File: src/rtl/mt_mon_pkg.sv
// mt_mon_pkg: shared state encoding, timepulse count and phase wrap helper
package mt_mon_pkg;
  localparam int NUM_MT = 12;
  typedef enum logic [1:0] {S_WAIT, S_LOCK, S_GOJAM} state_e;
  function automatic logic [3:0] next_phase(input logic [3:0] p);
    return (p == 4'(NUM_MT)) ? 4'd1 : p + 4'd1;
  endfunction
endpackage

File: src/rtl/mt_sync_edge.sv
// mt_sync_edge: multi-flop synchroniser with rise/fall detection for one async bit
module mt_sync_edge #(
  parameter int SYNC_STAGES = 2
) (
  input  logic clk,
  input  logic rst_n,
  input  logic d,
  output logic sync,
  output logic rise,
  output logic fall
);
  logic [SYNC_STAGES-1:0] sync_q, sync_d;
  logic hist_q, hist_d;
  always_comb begin
    sync_d = SYNC_STAGES'({sync_q, d});
    hist_d = sync;
  end
  always_ff @(posedge clk or negedge rst_n)
    if (!rst_n) begin
      sync_q <= '0;
      hist_q <= 1'b0;
    end else begin
      sync_q <= sync_d;
      hist_q <= hist_d;
    end
  assign sync = sync_q[SYNC_STAGES-1];
  assign rise = sync & ~hist_q;
  assign fall = ~sync & hist_q;
endmodule

File: src/rtl/mt_cycle_monitor.sv
// mt_cycle_monitor: tracks AGC timepulse order, counts MCTs and GOJAMs, flags sequence/stall errors
module mt_cycle_monitor
  import mt_mon_pkg::*;
#(
  parameter int SYNC_STAGES = 2,
  parameter int TIMEOUT     = 256,
  parameter int CNT_W       = 32
) (
  input  logic             SIM_CLK,
  input  logic             SIM_RST_n,
  input  logic             MT01,
  input  logic             MT02,
  input  logic             MT03,
  input  logic             MT04,
  input  logic             MT05,
  input  logic             MT06,
  input  logic             MT07,
  input  logic             MT08,
  input  logic             MT09,
  input  logic             MT10,
  input  logic             MT11,
  input  logic             MT12,
  input  logic             MGOJAM,
  input  logic             clr_err,
  output logic             locked,
  output logic [3:0]       phase,
  output logic             mct_strobe,
  output logic [CNT_W-1:0] mct_count,
  output logic             seq_err,
  output logic             stall_err,
  output logic [7:0]       err_count,
  output logic [7:0]       gojam_count
);
  localparam int WD_W = $clog2(TIMEOUT + 1);
  localparam logic [WD_W-1:0] WD_MAX = WD_W'(TIMEOUT - 1);
  logic [NUM_MT:0] raw, sync, rise, fall;
  logic [NUM_MT-1:0] mt_sync, mt_rise, exp_vec;
  logic gj_rise, gj_fall, unused_bits;
  logic [3:0] exp_p;
  logic seq_ev, stall_ev, err_ev;
  state_e state_q, state_d;
  logic [3:0] phase_q, phase_d;
  logic [WD_W-1:0] wd_q, wd_d;
  logic strobe_q, strobe_d, seq_q, seq_d, stall_q, stall_d;
  logic [CNT_W-1:0] mct_q, mct_d;
  logic [7:0] err_q, err_d, gj_q, gj_d;
  assign raw = {MGOJAM, MT12, MT11, MT10, MT09, MT08, MT07, MT06, MT05, MT04, MT03, MT02, MT01};
  for (genvar i = 0; i <= NUM_MT; i++) begin : g_sync
    mt_sync_edge #(.SYNC_STAGES(SYNC_STAGES)) u_sync (
      .clk  (SIM_CLK),
      .rst_n(SIM_RST_n),
      .d    (raw[i]),
      .sync (sync[i]),
      .rise (rise[i]),
      .fall (fall[i])
    );
  end
  assign mt_sync     = sync[NUM_MT-1:0];
  assign mt_rise     = rise[NUM_MT-1:0];
  assign gj_rise     = rise[NUM_MT];
  assign gj_fall     = fall[NUM_MT];
  assign unused_bits = ^{fall[NUM_MT-1:0], sync[NUM_MT]};
  assign exp_p       = next_phase(phase_q);
  assign exp_vec     = NUM_MT'(1) << (exp_p - 4'd1);
  always_comb begin
    state_d  = state_q;
    phase_d  = phase_q;
    wd_d     = '0;
    strobe_d = 1'b0;
    mct_d    = mct_q;
    gj_d     = gj_q;
    seq_ev   = 1'b0;
    stall_ev = 1'b0;
    if (gj_rise) begin
      state_d = S_GOJAM;
      phase_d = '0;
      gj_d    = (gj_q == 8'hFF) ? gj_q : gj_q + 8'd1;
    end else begin
      case (state_q)
        S_WAIT: if (mt_rise[0]) begin
          state_d = S_LOCK;
          phase_d = 4'd1;
        end
        S_LOCK: begin
          // any unexpected, multiple or overlapping pulse breaks lock
          seq_ev   = (|mt_rise && mt_rise != exp_vec) || |(mt_sync & (mt_sync - NUM_MT'(1)));
          stall_ev = !seq_ev && !(|mt_rise) && wd_q == WD_MAX;
          if (seq_ev || stall_ev) begin
            state_d = S_WAIT;
            phase_d = '0;
          end else if (|mt_rise) begin
            phase_d  = exp_p;
            strobe_d = exp_p == 4'(NUM_MT);
            mct_d    = (strobe_d && mct_q != '1) ? mct_q + CNT_W'(1) : mct_q;
          end else wd_d = wd_q + WD_W'(1);
        end
        S_GOJAM: state_d = gj_fall ? S_WAIT : S_GOJAM;
        default: state_d = S_WAIT;
      endcase
    end
    err_ev  = seq_ev | stall_ev;
    seq_d   = (seq_q & ~clr_err) | seq_ev;
    stall_d = (stall_q & ~clr_err) | stall_ev;
    err_d   = clr_err ? {7'd0, err_ev} : (err_ev && err_q != 8'hFF) ? err_q + 8'd1 : err_q;
  end
  always_ff @(posedge SIM_CLK or negedge SIM_RST_n)
    if (!SIM_RST_n) begin
      state_q  <= S_WAIT;
      phase_q  <= '0;
      wd_q     <= '0;
      strobe_q <= 1'b0;
      mct_q    <= '0;
      seq_q    <= 1'b0;
      stall_q  <= 1'b0;
      err_q    <= '0;
      gj_q     <= '0;
    end else begin
      state_q  <= state_d;
      phase_q  <= phase_d;
      wd_q     <= wd_d;
      strobe_q <= strobe_d;
      mct_q    <= mct_d;
      seq_q    <= seq_d;
      stall_q  <= stall_d;
      err_q    <= err_d;
      gj_q     <= gj_d;
    end
  assign locked      = state_q == S_LOCK;
  assign phase       = phase_q;
  assign mct_strobe  = strobe_q;
  assign mct_count   = mct_q;
  assign seq_err     = seq_q;
  assign stall_err   = stall_q;
  assign err_count   = err_q;
  assign gojam_count = gj_q;
endmodule
File: config.mk
export PLATFORM = ihp-sg13g2
export DESIGN_NAME = mt_cycle_monitor
export DESIGN_NICKNAME = d
export VERILOG_FILES = /design/src/rtl/mt_mon_pkg.sv /design/src/rtl/mt_sync_edge.sv /design/src/rtl/mt_cycle_monitor.sv
export SDC_FILE = /design/constraint.sdc
export NUM_CORES = 1
export LEC_CHECK = 0
export BUFFER_PORTS_ARGS = -buffer_cell sg13g2_buf_2
export CAP_MARGIN = 10
export CORE_ASPECT_RATIO = 2
export CORE_UTILIZATION = 30
export DETAILED_ROUTE_END_ITERATION = 16
export PLACE_DENSITY = 0.53
export SLEW_MARGIN = 0
export SYNTH_ARGS = -nofsm -noshare
export SYNTH_HDL_FRONTEND = slang
export SYNTH_SLANG_ARGS = --single-unit
File: constraint.sdc
create_clock -name SIM_CLK -period 3.7 [get_ports SIM_CLK]
set_input_delay 0.185 -clock SIM_CLK [delete_from_list [all_inputs] [get_ports SIM_CLK]]
set_output_delay 0.185 -clock SIM_CLK [all_outputs]
set_load 0.02 [all_outputs]
File: ihp-sg13g2_excerpts/config.mk
# Some lines of ihp-sg13g2/config.mk
# The design's config.mk overrides what is set with ?=.
export DONT_USE_CELLS += \
sg13g2_lgcp_1 \
sg13g2_sighold \
sg13g2_slgcp_1 \
sg13g2_dfrbp_2
export CORE_MARGIN ?= 17.5
export PLACE_DENSITY ?= 0.65
export MIN_ROUTING_LAYER    ?= Metal2
export MAX_ROUTING_LAYER    ?= Metal5
File: ihp-sg13g2_excerpts/tech.lef
# Some lines of ihp-sg13g2/lef/sg13g2_tech.lef
LAYER Metal1
  TYPE ROUTING ;
  DIRECTION HORIZONTAL ;
  PITCH 0.42 ;
  WIDTH 0.16 ;
END Metal1
LAYER Metal2
  TYPE ROUTING ;
  DIRECTION VERTICAL ;
  PITCH 0.48 ;
  WIDTH 0.20 ;
END Metal2
LAYER Metal3
  TYPE ROUTING ;
  DIRECTION HORIZONTAL ;
  PITCH 0.42 ;
  WIDTH 0.20 ;
END Metal3
LAYER Metal4
  TYPE ROUTING ;
  DIRECTION VERTICAL ;
  PITCH 0.48 ;
  WIDTH 0.20 ;
END Metal4
LAYER Metal5
  TYPE ROUTING ;
  DIRECTION HORIZONTAL ;
  PITCH 0.42 ;
  WIDTH 0.20 ;
END Metal5
# Some lines of ihp-sg13g2/lef/sg13g2_stdcell.lef
SITE CoreSite
  CLASS CORE ;
  SIZE 0.48 BY 3.78 ;
END CoreSite
File: ihp-sg13g2_excerpts/setRC.tcl
# Some lines of ihp-sg13g2/setRC.tcl
# kohm/um and pF/um, for estimates until the routed wires are extracted.
set_layer_rc -layer Metal2 -resistance 2.53519E-03 -capacitance 1.69121E-04
set_layer_rc -layer Metal3 -resistance 1.54329E-03 -capacitance 1.82832E-04
set_layer_rc -layer Metal4 -resistance 6.31424E-04 -capacitance 1.66454E-04
set_layer_rc -layer Metal5 -resistance 6.84051E-04 -capacitance 8.57431E-05
set_wire_rc -signal -resistance 2.07259E-03 -capacitance 1.73072E-04
set_wire_rc -clock -resistance 2.48603E-03 -capacitance 1.44812E-04
File: ihp-sg13g2_excerpts/cells.lib
/* Excerpt of the cell library that the flow read, with its values unchanged. It holds, for a
   selection of cell families, the type with the most instances after synthesis (run 1). It also
   covers part of the worst setup path after layout (run 1). Delay tables are given for some arcs of
   that path. Further tables are examples, with their first few index points only. Everything else
   is left out. */
/* ihp-sg13g2/lib/sg13g2_stdcell_typ_1p20V_25C.lib */
library (sg13g2_stdcell_typ_1p20V_25C) {
  delay_model : table_lookup;
  capacitive_load_unit (1,pf);
  leakage_power_unit : "1pW";
  time_unit : "1ns";
  voltage_unit : "1V";
  nom_temperature : 25;
  nom_voltage : 1.2;
  operating_conditions (sg13g2_stdcell_typ_1p20V_25C) {
    process : 1;
    temperature : 25;
    voltage : 1.2;
  }
  power_lut_template (POWER_7x7ds1) {
    variable_1 : input_transition_time;
    variable_2 : total_output_net_capacitance;
  }
  lu_table_template (TIMING_DELAY_7x7ds1) {
    variable_1 : input_net_transition;
    variable_2 : total_output_net_capacitance;
  }
  power_lut_template (passive_POWER_7x1ds1) {
    variable_1 : input_transition_time;
  }
  cell (sg13g2_buf_1) {
    area : 7.2576;
    pin (X) {
      direction : "output";
      function : "A";
      timing () {
        related_pin : "A";
        timing_sense : positive_unate;
        timing_type : combinational;
        cell_rise (TIMING_DELAY_7x7ds1) {
          index_1 ("0.0186, 0.0966, 0.174, 0.3294, 0.6408, 1.263, 2.5074");
          index_2 ("0.001, 0.0234, 0.039, 0.0648, 0.108, 0.18, 0.3");
          values ( \
            "0.0497009, 0.115315, 0.158891, 0.230819, 0.350969, 0.551218, 0.884669", \
            "0.0829743, 0.149228, 0.192875, 0.26469, 0.385024, 0.585176, 0.91895", \
            "0.103788, 0.170779, 0.214343, 0.286279, 0.406452, 0.606907, 0.940268", \
            "0.132908, 0.202704, 0.246186, 0.317797, 0.437829, 0.63809, 0.971759", \
            "0.172056, 0.249008, 0.292117, 0.363637, 0.483223, 0.683356, 1.01661", \
            "0.224761, 0.315172, 0.358203, 0.429152, 0.5489, 0.747993, 1.08054", \
            "0.295565, 0.406667, 0.45348, 0.525325, 0.64542, 0.845755, 1.1786" \
          );
        }
      }
    }
    pin (A) {
      direction : "input";
      capacitance : 0.00226339;
    }
  }
  cell (sg13g2_dfrbpq_1) {
    area : 48.9888;
    cell_leakage_power : 510.516;
    pin (Q) {
      direction : "output";
      function : "IQ";
    }
    pin (CLK) {
      direction : "input";
      capacitance : 0.00276968;
      internal_power () {
        rise_power (passive_POWER_7x1ds1) {
          index_1 ("0.0186, 0.0966");
          values ( \
            "0.0110468, 0.0106605" \
          );
        }
      }
    }
    pin (D) {
      direction : "input";
      capacitance : 0.00141962;
    }
    pin (RESET_B) {
      direction : "input";
      capacitance : 0.00508666;
    }
    ff (IQ,IQN) {
      clear : "RESET_B'";
      clocked_on : "CLK";
      next_state : "D";
    }
  }
  cell (sg13g2_nand2_1) {
    area : 7.2576;
    cell_leakage_power : 81.2456;
    pin (Y) {
      direction : "output";
      function : "!(A*B)";
    }
    pin (A) {
      direction : "input";
      capacitance : 0.00288593;
    }
    pin (B) {
      direction : "input";
      capacitance : 0.00297812;
    }
  }
  cell (sg13g2_nor2_1) {
    area : 7.2576;
    cell_leakage_power : 82.9235;
    pin (Y) {
      direction : "output";
      function : "!(A+B)";
    }
    pin (A) {
      direction : "input";
      capacitance : 0.00304068;
    }
    pin (B) {
      direction : "input";
      capacitance : 0.00291906;
    }
  }
  cell (sg13g2_nor4_2) {
    area : 21.7728;
    pin (Y) {
      direction : "output";
      function : "!(A+B+C+D)";
      timing () {
        related_pin : "C";
        timing_sense : negative_unate;
        timing_type : combinational;
        cell_rise (TIMING_DELAY_7x7ds1) {
          index_1 ("0.0186, 0.0966, 0.174, 0.3294, 0.6408, 1.263, 2.5074");
          index_2 ("0.001, 0.0468, 0.078, 0.1296, 0.216, 0.36, 0.6");
          values ( \
            "0.0914896, 0.366506, 0.550948, 0.855455, 1.36546, 2.2153, 3.6316", \
            "0.115165, 0.392629, 0.577629, 0.883228, 1.39341, 2.24354, 3.6603", \
            "0.13108, 0.416917, 0.602156, 0.908036, 1.41844, 2.26848, 3.6865", \
            "0.153907, 0.466131, 0.653109, 0.959166, 1.47017, 2.32141, 3.73868", \
            "0.184139, 0.555214, 0.753106, 1.06475, 1.57717, 2.42881, 3.84633", \
            "0.230443, 0.693614, 0.92144, 1.25852, 1.78741, 2.64101, 4.05772", \
            "0.308915, 0.898428, 1.17894, 1.57503, 2.16212, 3.05847, 4.48963" \
          );
        }
      }
    }
    pin (A) {
      direction : "input";
      capacitance : 0.00575888;
    }
    pin (B) {
      direction : "input";
      capacitance : 0.00571716;
    }
    pin (C) {
      direction : "input";
      capacitance : 0.00567206;
    }
    pin (D) {
      direction : "input";
      capacitance : 0.00553397;
    }
  }
  cell (sg13g2_xnor2_1) {
    area : 14.5152;
    cell_leakage_power : 194.767;
    pin (Y) {
      direction : "output";
      function : "!(A^B)";
      internal_power () {
        related_pin : "B";
        rise_power (POWER_7x7ds1) {
          index_1 ("0.0186, 0.0966, 0.174");
          index_2 ("0.001, 0.0234");
          values ( \
            "0.00795466, 0.0079216", \
            "0.00761747, 0.00777512", \
            "0.00762305, 0.00778906" \
          );
        }
      }
    }
    pin (A) {
      direction : "input";
      capacitance : 0.00562179;
    }
    pin (B) {
      direction : "input";
      capacitance : 0.00508831;
    }
  }
}
# Word level (Yosys, flattened, before mapping)
# Index checks and enable logic that the tools add are counted.
[word_totals]
reg_bits = 105
input_bits = 16
out_inout_bits = 56
word_cells = 136
[op_classes]
n_addsub = 7
n_eq_ne = 12
n_shift = 1
muxes = 25
bitwise_logic = 38
reduce_logical = 18
[op_table]
columns = ["cell", "n"]
rows = [
  ["$mux W9", 4],
  ["$add A32 B1 Y32 const B", 1],
  ["$ne A32 B32 Y1 const B", 1],
  ["$reduce_or A12 Y1", 2],
  ["$mux W4", 5],
  ["$not A1 Y1", 18],
  ["$add A8 B1 Y8 const B", 2],
  ["$and A1 B1 Y1", 16],
  ["$mux W8", 2],
  ["$and A12 B12 Y12", 1],
  ["$ne A12 B12 Y1", 1],
  ["$shl A1 B4 Y12 const A", 1],
  ["$sub A12 B1 Y12 const B", 1],
  ["$add A9 B1 Y9 const B", 1],
  ["$eq A9 B8 Y1 const B", 1],
  ["$eq A4 B4 Y1 const B", 2],
  ["$eq A8 B8 Y1 const B", 1],
  ["$mux W1", 8],
  ["$mux W2", 4],
  ["$ne A8 B8 Y1 const B", 1],
  ["$pmux W4 S2", 1],
  ["$ne A3 B1 Y1 const B", 2],
  ["$pmux W2 S3", 1],
  ["$logic_and A1 B1 Y1", 5],
  ["14 further kinds", 19],
]

# Depth between registers and ports, before layout
# Gate-level depths: netlist (run 1).
[depth]
depth_word = 16
ltp_mapped = 11
depth_no_buf = 8

# By module
# A second synthesis (run 1) with hierarchy kept.
[hier_totals]
cells_unflattened = 460
area_unflattened_um2 = 8756.2
[by_module_without_submodules]
columns = ["module", "instances", "cells_per_inst", "area_each_um2", "seq_area_each_um2"]
rows = [
  ["mt_cycle_monitor", 1, 395, 6609.7, 3233.3],
  ["mt_sync_edge", 13, 5, 165.1, 147.0],
]

# Least setup slack after synthesis (run 1)
# Ideal clock, no wire load.
[synth_timing]
path_type = "flip-flop to flip-flop"
startpoint = "register phase_q[0], in the netlist phase[0]"
endpoint = "register mct_q[9], in the netlist mct_count[9]"
setup_time_ns = 0.125
arrival_time_ns = 1.715
required_ns = 3.575
path_slack_ns = 1.860
path_stages_with_launch = 12
n_path_buf = 3
synth_period_minus_slack_ns = 1.840
path_cell_list = "dfrbpq_1 > buf_16 > or2_1 > buf_4 > o21ai_1 > nand4_1 > nor4_2 > nand3_1 > nor3_2 > buf_8 > nand3_1 > xnor2_1"
[synth_via]
elab_chain_len = 13
word_cells_on_any_way = 16
classes_between = "add/sub (2); eq/ne (3); shift (1); mux (1); bitwise (1); reduce/logical (8)"
[synth_lines]
columns = ["element", "line", "source"]
rows = [
  ["start, declared", "mt_cycle_monitor.sv:42", "logic [3:0] phase_q, phase_d;"],
  ["start signal, assigned", "mt_cycle_monitor.sv:119", "phase_q <= phase_d;"],
  ["$add A4 B1 Y4 / $eq A4 B4 Y1 (equally long branches)", "mt_mon_pkg.sv:6", "return (p == 4'(NUM_MT)) ? 4'd1 : p + 4'd1;"],
  ["$mux W4 *", "mt_mon_pkg.sv:6", ""],
  ["$sub A4 B1 Y4", "mt_cycle_monitor.sv:64", "assign exp_vec = NUM_MT'(1) << (exp_p - 4'd1);"],
  ["$shl A1 B4 Y12", "mt_cycle_monitor.sv:64", ""],
  ["$ne A12 B12 Y1", "mt_cycle_monitor.sv:86", "seq_ev = (|mt_rise && mt_rise != exp_vec) || |(mt_sync & (mt_sync - NUM_MT'(1)));"],
  ["$logic_and A1 B1 Y1", "mt_cycle_monitor.sv:86", ""],
  ["$logic_or A1 B1 Y1", "mt_cycle_monitor.sv:86", ""],
  ["$logic_not A1 Y1", "mt_cycle_monitor.sv:87", "stall_ev = !seq_ev && !(|mt_rise) && wd_q == WD_MAX;"],
  ["$logic_and A1 B1 Y1 (2 in a row)", "mt_cycle_monitor.sv:87", ""],
  ["$logic_or A1 B1 Y1", "mt_cycle_monitor.sv:88", "if (seq_ev || stall_ev) begin"],
  ["$not A1 Y1 (no line)", "-", ""],
  ["$reduce_and A5 Y1 (no line) *", "-", ""],
  ["end signal, assigned", "mt_cycle_monitor.sv:122", "mct_q <= mct_d;"],
  ["end, declared", "mt_cycle_monitor.sv:45", "logic [CNT_W-1:0] mct_q, mct_d;"],
]
# Mark *: on every way between the ends. The rest lies on a longest branch, timed or not.
# A chain may end at the register's enable or synchronous reset.

# Worst setup path in the final report (run 1)
[layout_timing]
startpoint = "register phase_q[3], in the netlist phase[3]"
endpoint = "register mct_q[22], in the netlist mct_count[22]"
# Same word-level chain as after synthesis.

# Use of the excerpt's cells after synthesis (run 1)
[synth_cells_by_type]
columns = ["cell_type", "n", "total_area_um2"]
rows = [
  ["dfrbpq_1", 105, 5143.8],
  ["nor2_1", 40, 290.3],
  ["xnor2_1", 36, 522.5],
  ["nand2_1", 32, 232.2],
  ["buf_1", 9, 65.3],
  ["nor4_2", 2, 43.5],
  ["types not in the excerpt (29)", 210, 2336.8],
  ["all cells", 434, 8634.5],
]

# Worst setup path after layout (run 1), arc by arc
# Extracted parasitics: loads include the wires, and delays are computed at the effective capacitance, not at the whole load.
[layout_launch]
path_type = "flip-flop to flip-flop"
launch_clock_arrival_ns = 0.2988
[layout_arcs]
columns = ["cell_type", "arc", "edge_in_out", "wire_delay_in_ns", "input_transition_ns", "fanout", "load_cap_pF", "cell_delay_ns", "out_arrival_ns"]
rows = [
  ["dfrbpq_1", "CLK to Q", "rise to fall", 0.0000, 0.0309, 5, 0.0238, 0.2156, 0.5144],
  ["buf_1", "A to X", "fall to fall", 0.0004, 0.0787, 8, 0.0333, 0.1562, 0.6710],
  ["nand2b_1", "A_N to Y", "fall to fall", 0.0004, 0.1089, 4, 0.0180, 0.1715, 0.8429],
  ["o21ai_1", "A1 to Y", "fall to rise", 0.0002, 0.1260, 1, 0.0060, 0.1393, 0.9824],
  ["nand4_1", "D to Y", "rise to fall", 0.0001, 0.1007, 2, 0.0162, 0.2323, 1.2148],
  ["nor4_2", "C to Y", "fall to rise", 0.0004, 0.2081, 2, 0.0079, 0.1803, 1.3955],
  ["nand3_1", "C to Y", "rise to fall", 0.0000, 0.1437, 4, 0.0332, 0.2982, 1.6938],
  ["nor4_2", "B to Y", "fall to rise", 0.0011, 0.2927, 4, 0.0154, 0.2585, 1.9534],
  ["buf_1", "A to X", "rise to rise", 0.0001, 0.1996, 8, 0.0356, 0.2097, 2.1633],
  ["nand4_1", "D to Y", "rise to fall", 0.0007, 0.1511, 1, 0.0064, 0.1658, 2.3298],
  ["xnor2_1", "B to Y", "fall to fall", 0.0000, 0.1169, 1, 0.0034, 0.1195, 2.4493],
]
[layout_path_end]
arrival_time_ns = 2.4494
required_ns = 3.8766
path_slack_ns = 1.4272

==> results_dict.tcl, run 1 <==
set metrics [dict create \
    ys.flop_type "dfrbpq_1" \
    dr.pass1.iters 4 \
    numClockSinks 105 \
    p_int_mw 2.32 \
    drv_fanout 1 \
    cts_root_buffer "buf_8" \
    rows 63 \
    ctsHoldBuffers 13 \
    fp.dieH_microns 275 \
    worstMarginPinSlew_ps 465 \
    grt_usage_pct 4.86 \
    setup_viol 0 \
    slew_viol_final 0 \
    cts_buffers 17 \
    hold_class "input pin to asynchronous set/reset pin" \
    power_switching_mw 0.460 \
    worstSetupStartpointType "register" \
    synth.most_common_cell "dfrbpq_1" \
    syn_nets 450 \
    setup_tns_ps 0 \
    p_leak_nw 1200 \
    wirelength_mm 14.7 \
    run_status "complete, but fails checks" \
    first_global_vias 3550 \
    required_ps 3880 \
    synthTopCellsByCount "dfrbpq_1 (105), nor2_1 (40), xnor2_1 (36)" \
    place.gp.congestion 0.505 \
    cp.arrival_ps 2450 \
    drcViolationCount 0 \
    netlist_instances 434 \
    syn_area_sq_mm 0.00863 \
    yosysSeqAreaShare_pct 59.6 \
    finalHoldViolCount 0 \
    relSlewSlack_pct 81.4 \
    rsz0062_at_grt "no" \
    clk_latency_ps 300 \
    syn_area_per_cell_sq_um 19.9 \
    grt_overflow 0 \
    wl_metal2_mm 8.49 \
    finalCritPeriodShare_pct 61.4 \
    power_density_mw_per_mm2 272 \
    max_clock_freq_ghz 0.440 \
    initial_utilization_pct 30.3 \
    synthDistinctLibCells 35 \
    min_period_ps 2270 \
    synth-seq-cells 105 \
    pre_cts_slack_ps 1450 \
    dr_wl_metal4_microns 226 \
    post-cts-setup-buffer-count 0 \
    well_tap_count 0 \
    routed.top_layer "Metal4" \
    insertedDiodeCount 0 \
    synth_area_leaders "dfrbpq_1 (60%), xnor2_1 (6.1%), nor2_1 (3.4%), nand2_1 (2.7%), nand4_1 (2.5%)" \
    crit_path_end_kind "register" \
    setup_ws_ps 1430 \
    drive_above_1_share_pct 17.4 \
    detail_route.wl_per_cell_microns 26.5 \
    clkPwrFrac_pct 35.3 \
    dp_hpwl_mm 11.3 \
    clockBufferDepth 2 \
    swShare_pct 16.5 \
    skew_ps 5.21 \
    drv_cap 0 \
    first_iter_violations 170 \
    vias_per_cell 6.21 \
    antenna_found_initial 0 \
    nets 564 \
    core_sq_mm 0.0285 \
    htree_levels 4 \
    worstSetupPathType "register to register" \
    die_x_microns 155 \
    ys_warn_count 1 \
    syn_to_final_growth_pct 18.6 \
    grt_pass1_wl_mm 23.4 \
    grt_max_degree 17 \
    dr_wl_metal3_mm 5.94 \
    violations "fanout limit" \
    ioPinCount 72 \
    dieArea_sq_mm 0.0426 \
    cts_tree "built" \
    p_comb_share_pct 6.1 \
    drtAntennaViolNets 0 \
    pwr-share-seq_pct 58.6 \
    synth_top_area_share_pct 59.6 \
    ir_drop_mv 6.53 \
    io_buffers 71 \
    post_cts_resized 0 \
    vias 3433 \
    yosys.area.top_type "dfrbpq_1" \
    clk_pin_slew_ps 30 \
    worstPathMaxFanout 8 \
]
## layout make-up
class / count / area (sq um)
inverters: 9 / 49.0
fillers: 1793 / 18200
clock inverters: 7 / 38.1
multi-input cells: 303 / 3200
clock buffers: 17 / 749
repair buffers: 112 / 1060
flip-flops and latches: 105 / 5140
## stage by stage
stage / instances / util (%) / area [sq um] / hold slack (ps) / power (mW)
6_report: 553 / 36.0 / 10200 / 121 / 2.78
5_1_grt: 553 / 36.0 / 10200 / 105 / 2.87
4_1_cts: 553 / 36.0 / 10200 / 111 / 2.81
3_5_place_dp: 516 / 32.5 / 9240 / 184 / 1.81
3_3_place_gp: 516 / 32.5 / 9240 / 184 / 1.80
2_1_floorplan: 434 / - / 8630 / 184 / 1.74
## cells by family after synthesis
group	count (synthesis)	synth area share, %
flops	105	59.6
simple gates	212	23.5
mux	4	0.841
xor+xnor	45	7.56
buf+inv	26	3.38
compound gates	42	5.10
## flip-flops by register name (all words and copies together), names as in the netlist
| register | count |
|---|---|
| stall_err | 1 |
| state_q | 2 |
| g_sync.u_sync.hist_q | 13 |
| gojam_count | 8 |
| wd_q | 9 |
| err_count | 8 |
| seq_err | 1 |
| mct_strobe | 1 |
| phase | 4 |
| mct_count | 32 |
| g_sync.u_sync.sync_q | 26 |
## path summary, 6_finish.rpt
kind,slack [ps],to,startpoint,cells past startpoint
max in group asynchronous,2630,err_count[1],SIM_RST_n,5
worst max-delay path,1430,mct_count[22],phase[3],10
min in group SIM_CLK,130,seq_err,clr_err,3
worst min register to register,190,g_sync[3].u_sync.sync_q[1],g_sync[3].u_sync.sync_q[0],0
worst max register to register,1430,mct_count[22],phase[3],10
worst min-delay path,120,mct_count[15],SIM_RST_n,1
## power groups by stage
| stage | Sequential, mW | Combinational, mW | Clock (mW) |
|---|---|---|---|
| 5_1_grt | 1.63 | 0.186 | 1.05 |
| 3_3_place_gp | 1.64 | 0.161 | 0 |
| 4_1_cts | 1.63 | 0.173 | 1.01 |
| 6_report | 1.63 | 0.170 | 0.983 |
| 2_1_floorplan | 1.66 | 0.0859 | 0 |
| 3_5_place_dp | 1.64 | 0.164 | 0 |
## layout by cell type (no fill, tap or decap), drive strengths merged, types with 10 or more instances in the layout
cell,Yosys,layout
a21oi,11,11
and2,10,10
and4,13,13
buf,17,116
dfrbpq,105,105
dlygate4sd3,0,13
inv,9,16
nand2,33,33
nand2b,11,11
nand3,21,21
nand4,20,20
nor2,40,40
nor2b,23,23
nor3,12,12
o21ai,15,15
xnor2,36,36
## per-layer routing
metal,global-route usage [%],vias up
Metal1,-,1836
Metal5,0,-
Metal4,0,0
Metal2,12.9,1542
Metal3,7.14,55
## critical path: stages, from the launching register on
cell and delay, ps:
dfrbpq_1 220, buf_1 160, nand2b_1 170, o21ai_1 140, nand4_1 230, nor4_2 180, nand3_1 300, nor4_2 260
buf_1 210, nand4_1 170, xnor2_1 120
Note: power is estimated with default switching activity, not from simulation.
==> run 2, diff against run 1 <==
ABC_AREA = 1   (was not set)
PLACE_DENSITY = 0.54   (was 0.53)
clock period = 1.8 ns   (was 3.7 ns; I/O delays follow)
==> run 2 against run 1 <==
- count of clock-buffer cells in the layout unchanged
- setup slack got worse by 1400 ps
- critical endpoint is now mct_count[8]
- highest routed layer unchanged
- via count increased by 17%
- largest cell class unchanged
- critical path depth increased by 5
- combinational power increased to 3.2 times the previous value
- final area increased by 11%
- routed wire length increased by 11%
- the flow still finishes with violations (fanout limit)
- die area increased by 4.1%
- largest power group unchanged
- final cell count increased by 33%
- flip-flop and latch count unchanged
- synthesized cell count increased by 30%
- non-clock buffer count increased by 46
==> results_dict.tcl, run 2 <==
set metrics [dict create \
    setup_viol 0 \
    insertedDiodeCount 0 \
    finalHoldViolCount 0 \
    swShare_pct 18.2 \
    r2r-start "phase[1]" \
    pwr-share-seq_pct 57.0 \
    slew_viol_final 0 \
    cpMostUsedCell "nand2_1" \
    synth-seq-cells 105 \
    cts_tree "built" \
    violations "fanout limit" \
    min_period_ps 1760 \
    ioPinCount 72 \
    clkPwrFrac_pct 33.9 \
    place.gp.congestion 0.490 \
    p_int_mw 4.91 \
    drive_above_1_share_pct 21.4 \
    critPathBufInv 2 \
    grt_overflow 0 \
    grt_util_metal2_pct 13.4 \
    required_ps 1980 \
    worstPathMaxFanout 8 \
    syn_to_final_growth_pct 24.9 \
    final_common_cell "nand2_1" \
    syn_area_per_cell_sq_um 16.1 \
    fill_cells 1885 \
    drtAntennaViolNets 0 \
    ys_warn_count 1 \
    detail_route.wl_per_cell_microns 22.2 \
    reg2reg_to "mct_count[8]" \
    netlist_instances 565 \
    synth_area_leaders "dfrbpq_1 (57%), nand2_1 (13%), nor2_1 (4.4%), xnor2_1 (3.5%), inv_1 (3.2%)" \
    run_status "complete, but fails checks" \
    first_global_vias 4038 \
    layoutNonFillerInstCount 734 \
    gr-max-usage-layer "Metal2" \
    grt_usage_pct 5.11 \
    relSlewSlack_pct 87.5 \
    well_tap_count 0 \
    first_iter_violations 138 \
    core_sq_mm 0.0296 \
    path_delay_family "simple AND/OR/NAND/NOR gates" \
    wirelength_mm 16.3 \
    antenna_found_initial 0 \
    grtUsagemetal4_pct 0 \
    clk_latency_ps 290 \
    synth_top_area_share_pct 56.7 \
    p_comb_share_pct 9.2 \
    grt_pass1_wl_mm 26.2 \
    cp_cell_sequence "nand2_1 > nor3_2 > xnor2_1 > nand2_1 > nor2_1 > nand2_1 > nor3_1 > nor2_1 > nor2_2 > nand4_1 > nor2b_2 > buf_8 > buf_8 > nand2_1 > nand2_1" \
    rows 64 \
    vias_per_cell 5.49 \
    grt_max_degree 17 \
    numClockSinks 105 \
    fp.dieH_microns 281 \
    synth.most_common_cell "nand2_1" \
    hold_class "input pin to asynchronous set/reset pin" \
    ir_drop_mv 8.23 \
    drcViolationCount 0 \
    metal3_usage_pct 7.54 \
    die_x_microns 158 \
    largest_reg_flops 32 \
    initial_utilization_pct 30.6 \
    dieArea_sq_mm 0.0444 \
    slowest_delay_ps 250 \
    synthTopCellsByCount "nand2_1 (163), dfrbpq_1 (105), nor2_1 (55)" \
    cts_buffers 17 \
    power_density_mw_per_mm2 530 \
    dr.pass1.iters 4 \
    dp_hpwl_mm 12.7 \
    htree_levels 4 \
    syn_nets 581 \
    nets 745 \
    rsz0062_at_grt "yes" \
    final_cell_mix "nand2_1 (150), dfrbpq_1 (99), buf_2 (75), inv_1 (58), buf_1 (57)" \
    max_clock_freq_ghz 0.569 \
    vias 4030 \
    yosysSeqAreaShare_pct 56.7 \
    clk_pin_slew_ps 30 \
    syn_area_sq_mm 0.00907 \
    worstMarginPinSlew_ps 313 \
    ys.flop_type "dfrbpq_1" \
    worstSetupPathType "register to register" \
    cp_slowest_cell "dfrbpq_1" \
    r2r.worst_path.cells 15 \
    io_buffers 71 \
    skew_ps 4.99 \
    drv_cap 0 \
    worstSetupStartpointType "register" \
    power_switching_mw 1.09 \
    drv_fanout 1 \
    cts_root_buffer "buf_8" \
    dpl.cell_count 693 \
    postLayoutCoreUtil_pct 38.3 \
    cp.arrival_ps 1930 \
    synthDistinctLibCells 26 \
    p_leak_nw 1200 \
    clockBufferDepth 2 \
    yosys.area.top_type "dfrbpq_1" \
    finalCritPeriodShare_pct 97.6 \
    crit_path_end_kind "register" \
    r2r_slack_ps 40 \
]
==> run 2: cell types whose count changed in the layout (fill, tap and decap cells not counted), sizes merged, moves of 11 or more <==
cell / change
buf: +46
nor2: +15
nand2: +140
nor3: +18
inv: +46
and4: -13
xnor2: -14
nand4: -11
==> run 2: how the worst max path moves through the flow <==
| stage | start | cells after the start | slack [ps] | endpoint |
|---|---|---|---|---|
| floorplan | mct_count[0] | 12 | -80 | mct_count[30] |
| global placement | phase[1] | 16 | -130 | mct_count[18] |
| detailed placement | phase[0] | 16 | -160 | mct_count[16] |
| CTS | g_sync[1].u_sync.sync_q[1] | 14 | -4 | mct_count[9] |
| global route | g_sync[0].u_sync.sync_q[1] | 13 | -160 | mct_count[4] |
| finish | phase[1] | 15 | 40 | mct_count[8] |
==> run 2: cell type report <==
cell class,count,area [sq um],area share [%]
Clock buffer,17,749,6.61
Multi-Input combinational cell,392,3530,31.2
Sequential cell,105,5150,45.5
Inverter,55,307,2.71
Clock inverter,7,38.1,0.336
Timing Repair Buffer,158,1550,13.7
==> run 2: through the flow <==
stage | TNS [ps] | worst slack (ps) | hold slack [ps] | total power [mW] | cell area (sq um)
2_1_floorplan | -2420 | -80.0 | 122 | 3.74 | 9090
3_3_place_gp | -3350 | -128 | 182 | 3.94 | 10200
3_5_place_dp | -3960 | -163 | 181 | 3.96 | 10200
4_1_cts | -17.4 | -4.40 | 17.4 | 6.05 | 11200
5_1_grt | -6010 | -156 | 10.2 | 6.23 | 11300
6_report | 0 | 42.9 | 30.1 | 6.00 | 11300
==> run 2: cells by family (layout without fill, tap and decap cells) <==
group / after synthesis / in the layout / synth area share [%]
AOI/OAI and AO/OA: 36 / 36 / 3.66
and+or+nand+nor: 323 / 323 / 28.8
xor gates and xnor gates: 33 / 33 / 5.28
DFF: 105 / 105 / 56.7
buffers and inverters: 68 / 237 / 5.56
==> run 2: worst register-to-register path, stage delays in order, from the launching register on <==
cell and delay [ps]:
dfrbpq_1 250, nand2_1 110, nor3_2 130, xnor2_1 120, nand2_1 60, nor2_1 60, nand2_1 50, nor3_1 100
nor2_1 70, nor2_2 80, nand4_1 220, nor2b_2 100, buf_8 110, buf_8 80, nand2_1 50, nand2_1 40
==> run 2: routing by layer <==
metal   up-vias  part of all wire, %  wire length [microns]
Metal5        -                    0                      0
Metal4        0                  1.0                    163
Metal3       39                   41                   6650
Metal2     1780                   58                   9450
Metal1     2211                    -                      -
==> run 2: timing repair <==
item / in CTS / in global routing
endpoints found under the hold margin: 13 / 0
hold buffers: 13 / 0
pin swaps: 6 / 13
endpoints found under the setup margin: 33 / 53
gates resized for setup: 10 / 24
setup buffers: 3 / 3
==> run 2: power groups by stage <==
stage | logic [mW] | registers [mW] | clock network, mW
floorplan | 0.266 | 3.47 | 0
CTS | 0.547 | 3.41 | 2.09
detailed placement | 0.521 | 3.44 | 0
global route | 0.619 | 3.44 | 2.17
finish | 0.551 | 3.42 | 2.03
global placement | 0.510 | 3.43 | 0
==> run 3, diff against run 2 <==
CTS_CLUSTER_SIZE = 4   (was not set)
SYNTH_HIERARCHICAL = 1   (was not set)
==> run 3 against run 2 <==
- the flow finishes with violations (fanout limit, setup timing)
- clock skew is essentially flat
- largest power group unchanged
- routed wire length grew 9.6%
- sequential power shrank 1%
- critical path type unchanged
==> results_dict.tcl, run 3 <==
set metrics [dict create \
    min_period_ps 2020 \
    p_leak_nw 1190 \
    antenna_found_initial 0 \
    grt_overflow 0 \
    dr.pass1.iters 4 \
    initial_utilization_pct 30.4 \
    well_tap_count 0 \
    dpl.cell_count 723 \
    critPathBufInv 6 \
    p_int_mw 4.92 \
    ir_drop_mv 6.79 \
    grt_pass1_wl_mm 28.0 \
    first_iter_violations 241 \
    drtAntennaViolNets 0 \
    grt_max_degree 17 \
    hold_class "input pin to asynchronous set/reset pin" \
    syn_area_sq_mm 0.00917 \
    die_x_microns 159 \
    clockBufferDepth 2 \
    run_status "complete, but fails checks" \
    worstPathMaxFanout 8 \
    first_global_vias 4359 \
    cp_slowest_cell "dfrbpq_2" \
    swShare_pct 18.0 \
    dieArea_sq_mm 0.0448 \
    finalHoldViolCount 0 \
    syn_area_per_cell_sq_um 16.0 \
    setup_ws_ps -215 \
    place.gp.congestion 0.513 \
    power_mw 6.00 \
    drcViolationCount 0 \
    rows 65 \
    clk_latency_ps 300 \
    worstSetupStartpointType "register" \
    core_sq_mm 0.0302 \
    grt_usage_pct 5.36 \
    drv_cap 0 \
    cp.arrival_ps 2190 \
    cts_root_buffer "buf_8" \
    io_buffers 71 \
    pwr-share-seq_pct 56.2 \
    cts_tree "built" \
    pre_cts_slack_ps -407 \
    slew_viol_final 0 \
    worstMarginPinSlew_ps 249 \
    finalCritPeriodShare_pct 112 \
    syn_nets 589 \
    netlist_instances 573 \
    cp_cell_sequence "nand2_2 > nor3_2 > nand4_1 > buf_4 > nor3_2 > nand4_1 > buf_4 > nor3_2 > nand4_1 > buf_2 > nor3_2 > nand4_1 > buf_4 > buf_1 > buf_8 > nand2_2 > nand2_1 > nand2_1" \
    detail_route.wl_per_cell_microns 22.0 \
    rsz0062_at_grt "yes" \
    final_cell_mix "buf_1 (115), dfrbpq_1 (97), buf_2 (84), nand2_1 (67), inv_1 (64)" \
    largest_reg_flops 32 \
    postLayoutCoreUtil_pct 40.6 \
    power_switching_mw 1.08 \
    insertedDiodeCount 0 \
    clk_pin_slew_ps 30 \
    numClockSinks 105 \
    final_common_cell "buf_1" \
    required_ps 1980 \
    nets 815 \
    p_comb_share_pct 8.5 \
    wirelength_mm 17.8 \
    path_delay_family "simple AND/OR/NAND/NOR gates" \
    slowest_delay_ps 190 \
    power_density_mw_per_mm2 489 \
    layoutNonFillerInstCount 812 \
    htree_levels 4 \
    relSlewSlack_pct 90.1 \
    drv_fanout 1 \
    drive_above_1_share_pct 33.1 \
    skew_ps 4.81 \
    crit_path_end_kind "register" \
    syn_to_final_growth_pct 33.9 \
    ioPinCount 72 \
    clkPwrFrac_pct 35.3 \
    fp.dieH_microns 282 \
    cts_buffers 17 \
    fill_cells 1872 \
    setup_viol 38 \
    vias 4309 \
    worstSetupPathType "register to register" \
    vias_per_cell 5.31 \
    worst_hold_slack_ps 187 \
    ys_warn_count 16 \
    violations "fanout limit, setup timing" \
    dp_hpwl_mm 13.0 \
    max_clock_freq_ghz 0.496 \
]
-- run 3: worst paths after layout --
check / slack, ps / to / from / cells past startpoint
max in group asynchronous: 1270 / phase[2] / SIM_RST_n / 3
min reg2reg: 190 / g_sync[12].u_sync/sync_q[1] / g_sync[12].u_sync/sync_q[0] / 0
min: 190 / mct_count[15] / SIM_RST_n / 2
max reg2reg: -220 / mct_count[7] / mct_count[1] / 18
max: -220 / mct_count[7] / mct_count[1] / 18
min in group SIM_CLK: 190 / g_sync[12].u_sync/sync_q[1] / g_sync[12].u_sync/sync_q[0] / 0
-- run 3: worst reg2reg max path: cells and delay by family, from the launching register on --
| kind | cells | stage delay, ps |
|---|---|---|
| buffers and inverters | 6 | 670 |
| DFF | 1 | 190 |
| and+or+nand+nor | 12 | 1050 |
-- run 3: power groups by stage --
stage / Combinational, mW / Clock (mW) / Sequential (mW)
after floorplan: 0.202 / 0 / 3.44
after global placement: 0.446 / 0 / 3.39
after detailed placement: 0.450 / 0 / 3.39
after CTS: 0.478 / 2.18 / 3.36
after global routing: 0.565 / 2.27 / 3.38
final: 0.510 / 2.12 / 3.37
-- run 3: final cells by class --
cell class | count | area [sq um] | share of cell area (%)
Sequential cell | 105 | 5160 | 42.0
Inverter | 79 | 474 | 3.86
Timing Repair Buffer | 221 | 2080 | 17.0
Clock inverter | 7 | 38.1 | 0.310
Clock buffer | 25 | 807 | 6.58
Multi-Input combinational cell | 375 | 3710 | 30.3
-- run 3: what timing repair did --
action                                 CTS  global route
hold buffers                            14             0
setup endpoints to repair               50            56
endpoints found under the hold margin   14             0
pin swaps                                6            32
setup buffers                           35            16
gates resized for setup                 35            82
-- run 3: stage by stage --
step                area [sq um]  TNS [ps]
detailed placement         10400    -12330
global placement           10400     -9260
CTS                        11900     -5310
finish                     12300     -5730
global route               12300    -12450
floorplan                   9190     -7760
-- run 3: per-layer routing --
layer,vias up,global-route usage (%),wire (microns)
Metal1,2362,-,-
Metal2,1861,15.3,10800
Metal3,86,7.15,6650
Metal4,0,0,362
Metal5,-,0,0
